==> src/rtl/vce_video_timing.sv <==
// Raster timing generator: dot strobe, line/frame counters, sync and blank decodes.
// Latency: all outputs are combinational decodes of the registered counters (no extra stage).
// Backpressure: none; free-running once out of reset, counters hold only while not yet running.
module vce_video_timing #(
    parameter int H_TOTAL        = 1365,
    parameter int HSYNC_CLKS     = 104,
    parameter int H_ACTIVE_START = 264,
    parameter int H_ACTIVE_CLKS  = 1024,
    parameter int VSYNC_LINES    = 3,
    parameter int V_ACTIVE_START = 14,
    parameter int V_ACTIVE_LINES = 242
) (
    input  logic        clock,
    input  logic        reset,
    input  logic [1:0]  dot_mode,
    input  logic        frame_263,
    output logic        dot_en,
    output logic        HSYNC_n,
    output logic        VSYNC_n,
    output logic        hblank,
    output logic        vblank,
    output logic [10:0] h_count,
    output logic [9:0]  dot_x,
    output logic [8:0]  line_y,
    output logic        line_start,
    output logic        frame_start
);

    localparam logic [10:0] H_LAST   = 11'(H_TOTAL - 1);
    localparam logic [10:0] HS_END   = 11'(HSYNC_CLKS);
    localparam logic [10:0] HA_START = 11'(H_ACTIVE_START);
    localparam logic [10:0] HA_END   = 11'(H_ACTIVE_START + H_ACTIVE_CLKS);
    localparam logic [8:0]  VS_END   = 9'(VSYNC_LINES);
    localparam logic [8:0]  VA_START = 9'(V_ACTIVE_START);
    localparam logic [8:0]  VA_END   = 9'(V_ACTIVE_START + V_ACTIVE_LINES);

    logic       running;
    logic [1:0] div_cnt;
    logic [1:0] mode_act;   // divisor in force for the current line
    logic       f263_act;   // frame length in force for the current frame
    logic       h_end;
    logic [8:0] last_line;
    logic [1:0] div_last;

    assign h_end     = (h_count == H_LAST);
    assign last_line = f263_act ? 9'd262 : 9'd261;
    // Terminal value of the dot phase counter: N-1 for divisor N (4/3/2).
    assign div_last  = (mode_act == 2'd0) ? 2'd3 :
                       (mode_act == 2'd1) ? 2'd2 : 2'd1;

    // Run flag: first edge out of reset arms the scan; counters stay at (0,0) on that edge.
    always_ff @(posedge clock) begin
        if (reset) running <= 1'b0;
        else       running <= 1'b1;
    end

    // Horizontal position and per-line mode latch (mode only changes at a line boundary).
    always_ff @(posedge clock) begin
        if (reset) begin
            h_count  <= '0;
            mode_act <= dot_mode;
        end else if (running) begin
            if (h_end) begin
                h_count  <= '0;
                mode_act <= dot_mode;
            end else begin
                h_count  <= h_count + 11'd1;
            end
        end
    end

    // Line counter and per-frame length latch (length only changes at a frame boundary).
    always_ff @(posedge clock) begin
        if (reset) begin
            line_y   <= '0;
            f263_act <= frame_263;
        end else if (running && h_end) begin
            if (line_y == last_line) begin
                line_y   <= '0;
                f263_act <= frame_263;
            end else begin
                line_y   <= line_y + 9'd1;
            end
        end
    end

    // Dot phase and dot index; both realign to zero at the start of every line.
    always_ff @(posedge clock) begin
        if (reset) begin
            div_cnt <= '0;
            dot_x   <= '0;
        end else if (running) begin
            if (h_end) begin
                div_cnt <= '0;
                dot_x   <= '0;
            end else begin
                div_cnt <= (div_cnt == div_last) ? 2'd0 : div_cnt + 2'd1;
                if (dot_en) dot_x <= dot_x + 10'd1;
            end
        end
    end

    assign dot_en      = running && (div_cnt == 2'd0);
    assign HSYNC_n     = !(running && (h_count < HS_END));
    assign VSYNC_n     = !(running && (line_y < VS_END));
    assign hblank      = !(running && (h_count >= HA_START) && (h_count < HA_END));
    assign vblank      = !(running && (line_y >= VA_START) && (line_y < VA_END));
    assign line_start  = running && (h_count == 11'd0);
    assign frame_start = running && (h_count == 11'd0) && (line_y == 9'd0);

endmodule
==> config.mk <==
export PLATFORM = ihp-sg13g2
export DESIGN_NAME = vce_video_timing
export DESIGN_NICKNAME = d
export VERILOG_FILES = /design/src/rtl/vce_video_timing.sv
export SDC_FILE = /design/constraint.sdc
export NUM_CORES = 1
export LEC_CHECK = 0
export BUFFER_PORTS_ARGS = -buffer_cell sg13g2_buf_2
export CAP_MARGIN = 20
export CORE_UTILIZATION = 30
export CTS_CLUSTER_DIAMETER = 120
export DETAILED_ROUTE_END_ITERATION = 10
export PLACE_DENSITY = 0.5
export SYNTH_ARGS = -nofsm -noshare
export SYNTH_HDL_FRONTEND = slang
export SYNTH_SLANG_ARGS = --single-unit
==> constraint.sdc <==
create_clock -name clock -period 1.4 [get_ports clock]
set_input_delay 0.21 -clock clock [delete_from_list [all_inputs] [get_ports clock]]
set_output_delay 0.21 -clock clock [all_outputs]
set_load 0.01 [all_outputs]
* Yosys cells after proc, flatten, opt, wreduce, memory -nomap -nowiden *
Cells that the tools add are included.

word-level totals
  logic and storage cells = 63
  output and inout bits = 37
  bits in registers = 36

cells by class
  reduce and logical (&&, ||, !) cells = 26
  equality and inequality tests = 4
  mux-type cells = 16
  add/sub/neg operators = 4
  $lt $le $gt $ge = 6

operators by type and width
  operator                                               count
  2-to-1 mux 10 bit                                      2
  2-to-1 mux 2 bit                                       8
  adder 11 x 1 -> 11 bit (second input constant)         1
  == test 11 bit (second input constant)                 1
  >= comparator 11 x 9 -> 1 bit (second input constant)  1
  logical NOT 11 bit                                     1
  < comparator 11 bit (second input constant)            1
  < comparator 11 x 7 -> 1 bit (second input constant)   1
  2-to-1 mux 11 bit                                      1
  adder 10 x 1 -> 10 bit (second input constant)         1
  logical AND 1 bit                                      10
  nonzero test 2 bit                                     5
  adder 9 x 1 -> 9 bit (second input constant)           1
  == test 9 bit                                          1
  >= comparator 9 x 4 -> 1 bit (second input constant)   1
  logical NOT 9 bit                                      1
  < comparator 9 x 2 -> 1 bit (second input constant)    1
  < comparator 9 bit (second input constant)             1
  2-to-1 mux 9 bit                                       1
  AND reduction 2 bit                                    3
  logical NOT 1 bit                                      4
  logical NOT 2 bit                                      2
  2-to-1 mux 1 bit                                       4
  adder 2 x 1 -> 2 bit (second input constant)           1
  2 further kinds                                        2

* Depth between registers and ports, before layout *
Gate-level depths: netlist of the first run.

  depth in word-level cells = 6
  gate-level depth with buffers = 7
  mapped depth without buffers = 5

* Least setup slack after synthesis of the first run *
No wires, ideal clock.

  path kind = register to register
  start point = register h_count[5]
  end point = register line_y[3]
  arrival time = 1.140 ns
  stages on the path, launching flop included = 7
  data required time = 1.278 ns
  library setup time = 0.122 ns
  path buffers = 1
  slack = 0.138 ns
  path through = dfrbpq_1 or4_1 nor4_2 buf_8 nand4_1 xor2_1 nor2_1

on the way
  word-level cells in the longest chain between the ends = 2

RTL lines
  item                    line  text
  from (decl)             22    output logic [10:0] h_count,
  from (signal assigned)  67    h_count <= h_count + 11'd1;
  == test 11 bit          45    assign h_end = (h_count == H_LAST);
  logical AND 1 bit       77    end else if (running && h_end) begin
  to (signal assigned)    82    line_y <= line_y + 9'd1;
  to (decl)               24    output logic [8:0] line_y,

No other way between the ends.
A chain may end at the register's enable or synchronous reset.

* Worst setup path in the final report of the first run *
  start point = register h_count[3]
  end point = output frame_start

on the way
  word-level cells in the longest chain between the ends = 3

RTL lines
  item                             line  text
  logical NOT 11 bit               109   assign frame_start = running && (h_count == 11'd0) && (line_y == 9'd0);
  logical AND 1 bit (2 in series)  109
  to (decl)                        26    output logic frame_start

No other way between the ends.

==> flow_metrics.py, run 1 <==
metrics = {
    "critical_path": {
        "crit_start": "h_count[3]",
        "timing.critical_path.slowest_stage_cell": "or4_1",
        "r2r_start": "h_count[3]",
        "critical_path_arrival_ns": 1.21,
        "r2r_end": "line_y[8]",
        "worstSetupStartpointType": "flip-flop",
        "timing.reg2reg.setup_slack_ns": 0.13,
        "crit_type": "reg2out",
        "worst_setup_path_end_kind": "output port",
        "cp_capture_point": "frame_start",
        "slowest_delay_ns": 0.23,
        "critPathBufInv": 2,
        "worst_r2r_path_depth": 7,
        "timing.critical_path.fanout_max": 3,
        "crit_chain": "buf_8 -> or4_1 -> nor4_2 -> and3_1 -> buf_2",
        "cp.depth": 5,
        "critical_path.top_delay_family": "simple AND/OR/NAND/NOR gates",
        "worst-endpoint-required_ns": 1.19,
    },
    "yosys": {
        "netlist-cell-type-count": 32,
        "synth.top_cell.area_share": 0.499,
        "post_synth.cell_area_avg_um2": 17.0,
        "yosysSeqAreaShare": 0.499,
        "yosys.area.top_type": "dfrbpq_1",
        "post-synth-top-count-cell": "dfrbpq_1",
        "synth.yosys.warnings": 1,
        "yosys-top-cells-area": "dfrbpq_1 (50%), xor2_1 (7.0%), nor2_1 (6.8%)",
        "commonest_cells_in_the_netlist": "dfrbpq_1 (36), nor2_1 (33), xor2_1 (17), nand3_1 (15), nand4_1 (11)",
        "netlist_instances": 208,
        "synthFlopType": "dfrbpq_1",
        "number_of_storage_elements_in_the_synthesis_netlist": 36,
        "syn-cell-area_mm2": 0.00353,
    },
    "grt": {
        "number_of_antenna_violations_at_the_first_check_in_global_routing": 0,
        "grt_start_max_net_pins": 9,
        "gr-total-overflow": 0,
        "gr-usage-all-layers": 0.0503,
        "global_route_wire_length_before_repair_mm": 11.2,
        "via_count_of_the_first_global_routing_pass": 1825,
    },
    "floorplan": {
        "floorplan.tapcells": 0,
        "fp.dieH_um": 144,
        "rows": 28,
        "chipWidth_um": 144,
        "core_area_mm2": 0.0114,
        "io-pin-count": 42,
        "design.die.area_mm2": 0.0206,
        "floorplan.initialDensity": 0.309,
    },
    "detailed_routing": {
        "number_of_drc_violations_after_detailed_routing_iteration_0": 91,
        "avgViaCountPerCell": 5.19,
        "dr.pass1.iters": 4,
        "drt-wirelength-per-cell_um": 21.9,
        "finalWirelength_mm": 6.94,
        "vias": 1644,
        "ant_nets": 0,
        "detail_route.drc_violations": 0,
    },
    "clocking": {
        "clock_latency_ns": 0.23,
        "cts.path.max_buffers": 2,
        "clk_pin_slew_ns": 0.04,
        "cts_root_buffer": "buf_4",
        "cts_buffers": 9,
        "cts_h_tree_lvls": 3,
        "cts.sinks": 36,
        "cts_tree": "built",
    },
    "power": {
        "share_clk_of_total_power": 0.237,
        "switching_share": 0.171,
        "comb_power_share": 0.067,
        "net-switching-power_uw": 357,
        "power_leakage_uw": 0.443,
        "power.internal_uw": 1730,
        "peakVddDrop_v": 0.00210,
        "share_seq_of_total_power": 0.696,
        "power-per-cell-area_mw_per_mm2": 464,
    },
    "sta": {
        "share_of_the_clock_period_used_by_the_worst_path_after_layout": 1.01,
        "fmaxAchievable_mhz": 704,
        "fanout_violations": 0,
        "final-max-slew-violation-count": 0,
        "setup_ws_ns": -0.0200,
        "slew_headroom": 0.916,
        "final.setup_skew_ns": 0.00453,
        "grt_setup_unrepaired": "yes",
        "layout_min_cycle_time_ns": 1.42,
        "count_of_final_hold_check_violations": 0,
        "tightest_slew_ns": 0.212,
        "timing.final.setup_violations": 2,
    },
    "cells_and_area": {
        "final_nets": 320,
        "flow.area_growth_from_synthesis_pct": 27.3,
        "post_layout_utilization_of_the_core": 0.394,
        "post-route-cell-area_mm2": 0.00450,
        "final_layout_size_suffix_gt1_frac": 0.205,
        "fillers": 765,
        "n_antenna_cell": 0,
    },
    "run": {
        "max_cap_viol_count": 0,
    },
    "place": {
        "detailedPlacementHpwl_mm": 5.30,
        "finalWeightedCongestion": 0.481,
        "detailedPlace.worstSlack_ns": 0.104,
        "port_bufs": 41,
        "cell_area_after_placement_mm2": 0.00425,
    },
    "outcome": {
        "failed_checks": "negative setup slack",
        "status": "finished, violations left",
    },
    "hold_path": {
        "hold_path.class": "in2reg",
        "hold_critical_path_depth": 2,
    },
}
==> flip-flops by register name, indices dropped and copies added (netlist names) <==
signal,flops
f263_act,1
line_y,9
div_cnt,2
mode_act,2
h_count,11
running,1
dot_x,10
==> area by class of cell <==
| cell class | count | area, µm² | share of cell area |
|---|---|---|---|
| Clock buffer | 9 | 131 | 0.0290 |
| Clock inverter | 4 | 21.8 | 0.00484 |
| Sequential cell | 36 | 1770 | 0.393 |
| Tie cell | 36 | 261 | 0.0581 |
| Inverter | 7 | 38.1 | 0.00847 |
| Timing Repair Buffer | 68 | 606 | 0.135 |
| Multi-Input combinational cell | 157 | 1670 | 0.372 |
==> logic make-up after synthesis <==
| family | share of synthesized area |
|---|---|
| AO/OA/AOI/OAI | 0.0498 |
| XOR/XNOR | 0.103 |
| buffers and inverters | 0.0334 |
| flip-flops | 0.499 |
| multiplexers | 0.0205 |
| other | 0.00205 |
| AND/OR/NAND/NOR | 0.293 |
==> repair_timing <==
| action | in CTS | in global routing |
|---|---|---|
| pin swaps | 2 | 6 |
| hold buffers | 0 | 0 |
| resized for setup | 7 | 5 |
| endpoints found under the setup margin | 3 | 7 |
| gates cloned | 0 | 0 |
| setup buffers | 1 | 3 |
==> routing by layer <==
metal   up-vias  wire [µm]  global-route usage  share of wire
Metal1      928          -                   -              -
Metal2      712       3900               0.126           0.56
Metal3        4       3020              0.0803           0.44
Metal4        0         18                   0         0.0026
Metal5        -          0                   0              0
==> power by group through the flow <==
stage / clock network, µW / registers, µW / logic (µW)
floorplan: 0 / 1470 / 78.1
global placement: 0 / 1470 / 137
detailed placement: 0 / 1470 / 138
CTS: 520 / 1450 / 139
global route: 571 / 1460 / 161
finish: 495 / 1450 / 141
==> placed cells by master, fill, tap and decap left out, types with 4 or more instances in the layout <==
| master | n |
|---|---|
| buf_2 | 44 |
| and2_1 | 5 |
| dfrbpq_1 | 34 |
| xnor2_1 | 8 |
| o21ai_1 | 7 |
| nor2_1 | 32 |
| mux2_1 | 4 |
| xor2_1 | 17 |
| nor3_1 | 4 |
| buf_1 | 22 |
| nand4_1 | 11 |
| nand2b_1 | 6 |
| inv_1 | 11 |
| and3_1 | 4 |
| nand2_1 | 9 |
| buf_4 | 9 |
| or4_1 | 4 |
| nand3_1 | 15 |
| tiehi | 36 |
| nor4_1 | 4 |
| a21oi_1 | 8 |
==> stage by stage <==
stage          std cells  TNS, ns  hold slack [ns]  power (µW)
2_1_floorplan        243        0            0.292        1550
3_3_place_gp         300        0            0.308        1610
3_5_place_dp         300        0            0.310        1610
4_1_cts              314  -0.0339            0.138        2110
5_1_grt              317   -0.235            0.134        2190
6_report             317  -0.0267            0.146        2090
==> how the worst min path moves through the flow <==
stage | end | startpoint | slack [ns]
finish | line_y[3] | reset | 0.15
global route | line_y[3] | reset | 0.13
CTS | line_y[3] | reset | 0.14
detailed placement | mode_act[0] | mode_act[0] | 0.31
global placement | mode_act[0] | mode_act[0] | 0.31
floorplan | div_cnt[1] | div_cnt[1] | 0.29
Power figures use the tool's default switching activity.
==> run 2: changes to the inputs <==
- CORE_MARGIN: not set -> 22
- CORE_UTILIZATION: 30 -> 50
- PLACE_DENSITY: 0.5 -> 0.75
==> run 2 against run 1 <==
Net effect: the run now ends clean; utilization rose by 24 points; non-clock buffer count fell by 9; power fell by 0.57%; maximum frequency rose by 6.7%; flip-flop and latch count did not move; clock power fell by 2%; first-iteration DRC count fell by 20%; clock skew rose by 0.00078 ns; final area fell by 2.1%; sequential share of layout area rose by 1.0 points; via count rose by 0.79%; clock-buffer cell count did not move; critical endpoint is now hblank; highest routed layer unchanged.
==> flow_metrics.py, run 2 (synthesis gave the netlist of run 1 again) <==
metrics = {
    "sta": {
        "grt_setup_unrepaired": "yes",
        "final-max-slew-violation-count": 0,
        "slew_headroom": 0.918,
        "hold_slack_ns": 0.155,
        "timing.final.setup_violations": 0,
        "setup_ws_ns": 0.0693,
        "share_of_the_clock_period_used_by_the_worst_path_after_layout": 0.951,
        "tightest_slew_ns": 0.206,
        "fmaxAchievable_mhz": 751,
        "layout_min_cycle_time_ns": 1.33,
        "final.setup_skew_ns": 0.00531,
        "count_of_final_hold_check_violations": 0,
        "fanout_violations": 0,
    },
    "place": {
        "finalWeightedCongestion": 0.516,
        "port_bufs": 41,
        "detailedPlacementHpwl_mm": 5.13,
        "place.detailed.instances": 294,
        "detailedPlace.worstSlack_ns": 0.0621,
    },
    "detailed_routing": {
        "drt-wirelength-per-cell_um": 21.4,
        "detail_route.drc_violations": 0,
        "vias": 1657,
        "avgViaCountPerCell": 5.38,
        "dr.pass1.iters": 4,
        "dr.max_layer_used": "Metal4",
        "finalWirelength_mm": 6.60,
        "number_of_drc_violations_after_detailed_routing_iteration_0": 73,
        "route.metal4.wl_um": 136,
        "wl_metal2_mm": 3.87,
        "detailroute.wirelength.metal3_mm": 2.60,
        "ant_nets": 0,
    },
    "floorplan": {
        "floorplan.initialDensity": 0.509,
        "floorplan.tapcells": 0,
        "io-pin-count": 42,
        "chipWidth_um": 128,
        "rows": 22,
        "design.die.area_mm2": 0.0164,
        "fp.dieH_um": 128,
        "core_area_mm2": 0.00695,
    },
    "critical_path": {
        "crit_chain": "or4_1 -> o21ai_1 -> nor2b_2 -> xnor2_1 -> nand2_1 -> buf_2",
        "timing.reg2reg.setup_slack_ns": 0.09,
        "timing.critical_path.fanout_max": 7,
        "r2r_start": "h_count[3]",
        "critPathBufInv": 1,
        "worst_setup_path_end_kind": "output port",
        "worstSetupStartpointType": "flip-flop",
        "critical_path.top_delay_family": "simple AND/OR/NAND/NOR gates",
        "crit_type": "reg2out",
        "r2r_end": "line_y[4]",
        "slowest_delay_ns": 0.22,
        "critical_path_arrival_ns": 1.12,
        "timing.critical_path.slowest_stage_cell": "or4_1",
        "worst_r2r_path_depth": 6,
        "worst-endpoint-required_ns": 1.19,
    },
    "grt": {
        "grt_start_max_net_pins": 9,
        "gr-usage-all-layers": 0.0585,
        "gr-total-overflow": 0,
        "global_route_wire_length_before_repair_mm": 10.4,
        "via_count_of_the_first_global_routing_pass": 1656,
        "number_of_antenna_violations_at_the_first_check_in_global_routing": 0,
    },
    "cells_and_area": {
        "finalNonFillerCells": 308,
        "flow.area_growth_from_synthesis_pct": 24.7,
        "post_layout_utilization_of_the_core": 0.635,
        "fillers": 393,
        "n_antenna_cell": 0,
        "final_cell_mix": "buf_2 (42), tiehi (36), nor2_1 (32), dfrbpq_1 (29)",
        "final_nets": 311,
        "largest_register_ffs": 11,
        "largestRegisters": "h_count (11), dot_x (10), line_y (9)",
        "top_register": "h_count",
        "layout_commonest_cell": "buf_2",
        "final_layout_size_suffix_gt1_frac": 0.214,
    },
    "power": {
        "peakVddDrop_v": 0.00492,
        "power_leakage_uw": 0.173,
        "power-per-cell-area_mw_per_mm2": 471,
    },
    "hold_path": {
        "min_from": "reset",
        "hold_path.class": "in2reg",
        "hold_critical_path_depth": 2,
        "min_to": "line_y[6]",
    },
    "outcome": {
        "status": "complete, no violations",
    },
    "clocking": {
        "cts_h_tree_lvls": 3,
        "cts.path.max_buffers": 2,
        "cts_tree": "built",
        "cts_root_buffer": "buf_4",
        "cts.sinks": 36,
        "clock_latency_ns": 0.23,
        "cts_buffers": 9,
        "hold_buffers": 0,
        "clk_pin_slew_ns": 0.04,
    },
    "run": {
        "max_cap_viol_count": 0,
    },
}
-- run 2: per-layer routing --
layer   vias to the layer above  GRT usage
Metal2                      714      0.163
Metal5                        -          0
Metal1                      914          -
Metal4                        0          0
Metal3                       29     0.0815
-- run 2: report_power, final --
| group | total [µW] | switching, µW | internal [µW] |
|---|---|---|---|
| Sequential | 1450 | 24.6 | 1430 |
| Clock | 486 | 242 | 244 |
| Combinational | 140 | 78.3 | 62.0 |
| Total | 2080 | 345 | 1730 |
-- run 2: worst reg2reg max path: stages (launching register included) --
cell and delay [ns]:
dfrbpq_2 0.21, or4_1 0.22, nor4_2 0.21, buf_2 0.17, nand4_1 0.16, xor2_1 0.13, nor2_1 0.07
-- run 2: what timing repair did --
action	CTS	global route
resized for setup	2	10
endpoints found under the setup margin	1	5
pin swaps	0	3
setup buffers	0	1
-- run 2: area by class of cell --
cell class	instances	area, µm²	area share
multi-input cells	157	1670	0.380
clock inverters	4	21.8	0.00494
inverters	7	38.1	0.00865
clock buffers	9	131	0.0296
repair buffers	59	504	0.114
tie cells	36	261	0.0593
flip-flops and latches	36	1780	0.403
-- run 2: how the worst max path moves through the flow --
stage,endpoint,depth (start not counted),start
detailed placement,line_y[4],6,h_count[3]
floorplan,line_y[3],6,h_count[5]
global route,hblank,6,h_count[3]
finish,hblank,6,h_count[3]
global placement,line_y[8],6,h_count[3]
CTS,hblank,6,h_count[3]
-- run 2: metrics by stage --
step,cell area [µm²],TNS [ns],total power (µW)
after floorplan,3790,0,1550
after global routing,4410,-0.0238,2150
after global placement,4200,0,1600
final,4410,0,2080
after CTS,4370,0,2090
after detailed placement,4200,0,1600
==> run 3: changes to the inputs <==
- MAX_ROUTING_LAYER: not set -> Metal4
==> run 3 against run 2 <==
Net effect: global-route usage grew 2.3 points; utilization is the same; routed wire length decreased by 0.20%; via count is 1.0% lower; power is 0.13% higher; clock power barely moved; cell count unchanged; critical endpoint unchanged.
==> flow_metrics.py, run 3 (synthesis gave the netlist of run 1 again) <==
metrics = {
    "place": {
        "port_bufs": 41,
        "detailedPlacementHpwl_mm": 5.13,
        "cell_area_after_placement_mm2": 0.00420,
        "detailedPlace.worstSlack_ns": 0.0621,
        "finalWeightedCongestion": 0.639,
    },
    "power": {
        "total_power_uw": 2080,
        "power-per-cell-area_mw_per_mm2": 472,
        "peakVddDrop_v": 0.00491,
        "power_leakage_uw": 0.173,
    },
    "sta": {
        "final.setup_skew_ns": 0.00538,
        "grt_setup_unrepaired": "yes",
        "fanout_violations": 0,
        "timing.final.setup_violations": 0,
        "setup_total_negative_slack_ns": 0,
        "count_of_final_hold_check_violations": 0,
        "fmaxAchievable_mhz": 748,
        "share_of_the_clock_period_used_by_the_worst_path_after_layout": 0.954,
        "layout_min_cycle_time_ns": 1.34,
        "setup_ws_ns": 0.0640,
        "hold_slack_ns": 0.156,
        "slew_headroom": 0.918,
        "final-max-slew-violation-count": 0,
        "tightest_slew_ns": 0.206,
    },
    "critical_path": {
        "timing.critical_path.fanout_max": 4,
        "critical_path_arrival_ns": 1.13,
        "timing.reg2reg.setup_slack_ns": 0.10,
        "worst_setup_path_end_kind": "output port",
        "critPathBufInv": 1,
        "worstSetupStartpointType": "flip-flop",
        "crit_chain": "or4_1 -> o21ai_1 -> nor2b_2 -> xnor2_1 -> nand2_1 -> buf_2",
        "critical_path.top_delay_family": "simple AND/OR/NAND/NOR gates",
        "timing.critical_path.slowest_stage_cell": "or4_1",
        "slowest_delay_ns": 0.24,
        "crit_type": "reg2out",
        "worst-endpoint-required_ns": 1.19,
    },
    "detailed_routing": {
        "avgViaCountPerCell": 5.32,
        "dr.pass1.iters": 4,
        "ant_nets": 0,
        "drt-wirelength-per-cell_um": 21.4,
        "number_of_drc_violations_after_detailed_routing_iteration_0": 84,
        "finalWirelength_mm": 6.59,
        "detail_route.drc_violations": 0,
        "vias": 1640,
    },
    "floorplan": {
        "fp.dieH_um": 128,
        "chipWidth_um": 128,
        "core_area_mm2": 0.00695,
        "floorplan.initialDensity": 0.509,
        "rows": 22,
        "floorplan.tapcells": 0,
        "design.die.area_mm2": 0.0164,
        "io-pin-count": 42,
    },
    "cells_and_area": {
        "layout_commonest_cell": "buf_2",
        "largestRegisters": "h_count (11), dot_x (10), line_y (9)",
        "top_register": "h_count",
        "post-route-cell-area_mm2": 0.00441,
        "flow.area_growth_from_synthesis_pct": 24.7,
        "largest_register_ffs": 11,
        "final_layout_size_suffix_gt1_frac": 0.214,
        "final_cell_mix": "buf_2 (42), tiehi (36), nor2_1 (32), dfrbpq_1 (29)",
        "n_antenna_cell": 0,
        "final_nets": 311,
    },
    "clocking": {
        "clk_pin_slew_ns": 0.04,
        "hold_buffers": 0,
        "cts_root_buffer": "buf_4",
        "cts.path.max_buffers": 2,
        "cts_buffers": 9,
        "cts_h_tree_lvls": 3,
        "cts_tree": "built",
        "cts.sinks": 36,
        "clock_latency_ns": 0.23,
    },
    "grt": {
        "via_count_of_the_first_global_routing_pass": 1674,
        "grt_start_max_net_pins": 9,
        "gr-usage-all-layers": 0.0816,
        "gr-total-overflow": 0,
        "number_of_antenna_violations_at_the_first_check_in_global_routing": 0,
        "global_route_wire_length_before_repair_mm": 10.4,
    },
    "run": {
        "max_cap_viol_count": 0,
    },
    "hold_path": {
        "hold_path.class": "in2reg",
    },
    "outcome": {
        "status": "complete, no violations",
    },
}
## run 3: cell counts in the layout (fill, tap and decap cells not counted)
Identical to the previous run, type by type.
## run 3: path summary, 6_finish.rpt
| path | start | end | depth (start not counted) |
|---|---|---|---|
| setup / recovery | h_count[5] | hblank | 6 |
| hold / removal | reset | line_y[7] | 2 |
| setup reg to reg | h_count[3] | line_y[4] | 6 |
| hold reg to reg | mode_act[0] | mode_act[0] | 1 |
## run 3: routing by layer
metal | vias to the layer above | GRT usage | routed length, µm
Metal1 | 912 | - | -
Metal4 | 0 | 0 | 91
Metal5 | - | - | 0
Metal3 | 18 | 0.0812 | 2580
Metal2 | 710 | 0.164 | 3910
## run 3: per-stage QoR
step / cells / util
2_1_floorplan: 243 / -
3_3_place_gp: 294 / 0.605
3_5_place_dp: 294 / 0.605
4_1_cts: 307 / 0.629
5_1_grt: 308 / 0.635
6_report: 308 / 0.635
## run 3: layout make-up
cell class              instances  area, µm²
clock buffers                   9        131
clock inverters                 4       21.8
fillers                       393       2540
inverters                       7       38.1
multi-input cells             157       1670
flip-flops and latches         36       1780
tie cells                      36        261
repair buffers                 59        504
## run 3: power breakdown
group          switching [µW]  internal [µW]
Sequential               24.7           1430
Combinational            78.5           62.0
Clock                     244            244
## run 3: timing repair
action | in CTS | in global routing
endpoints found under the setup margin | 1 | 5
pin swaps | 0 | 3
resized for setup | 2 | 10
setup buffers | 0 | 1
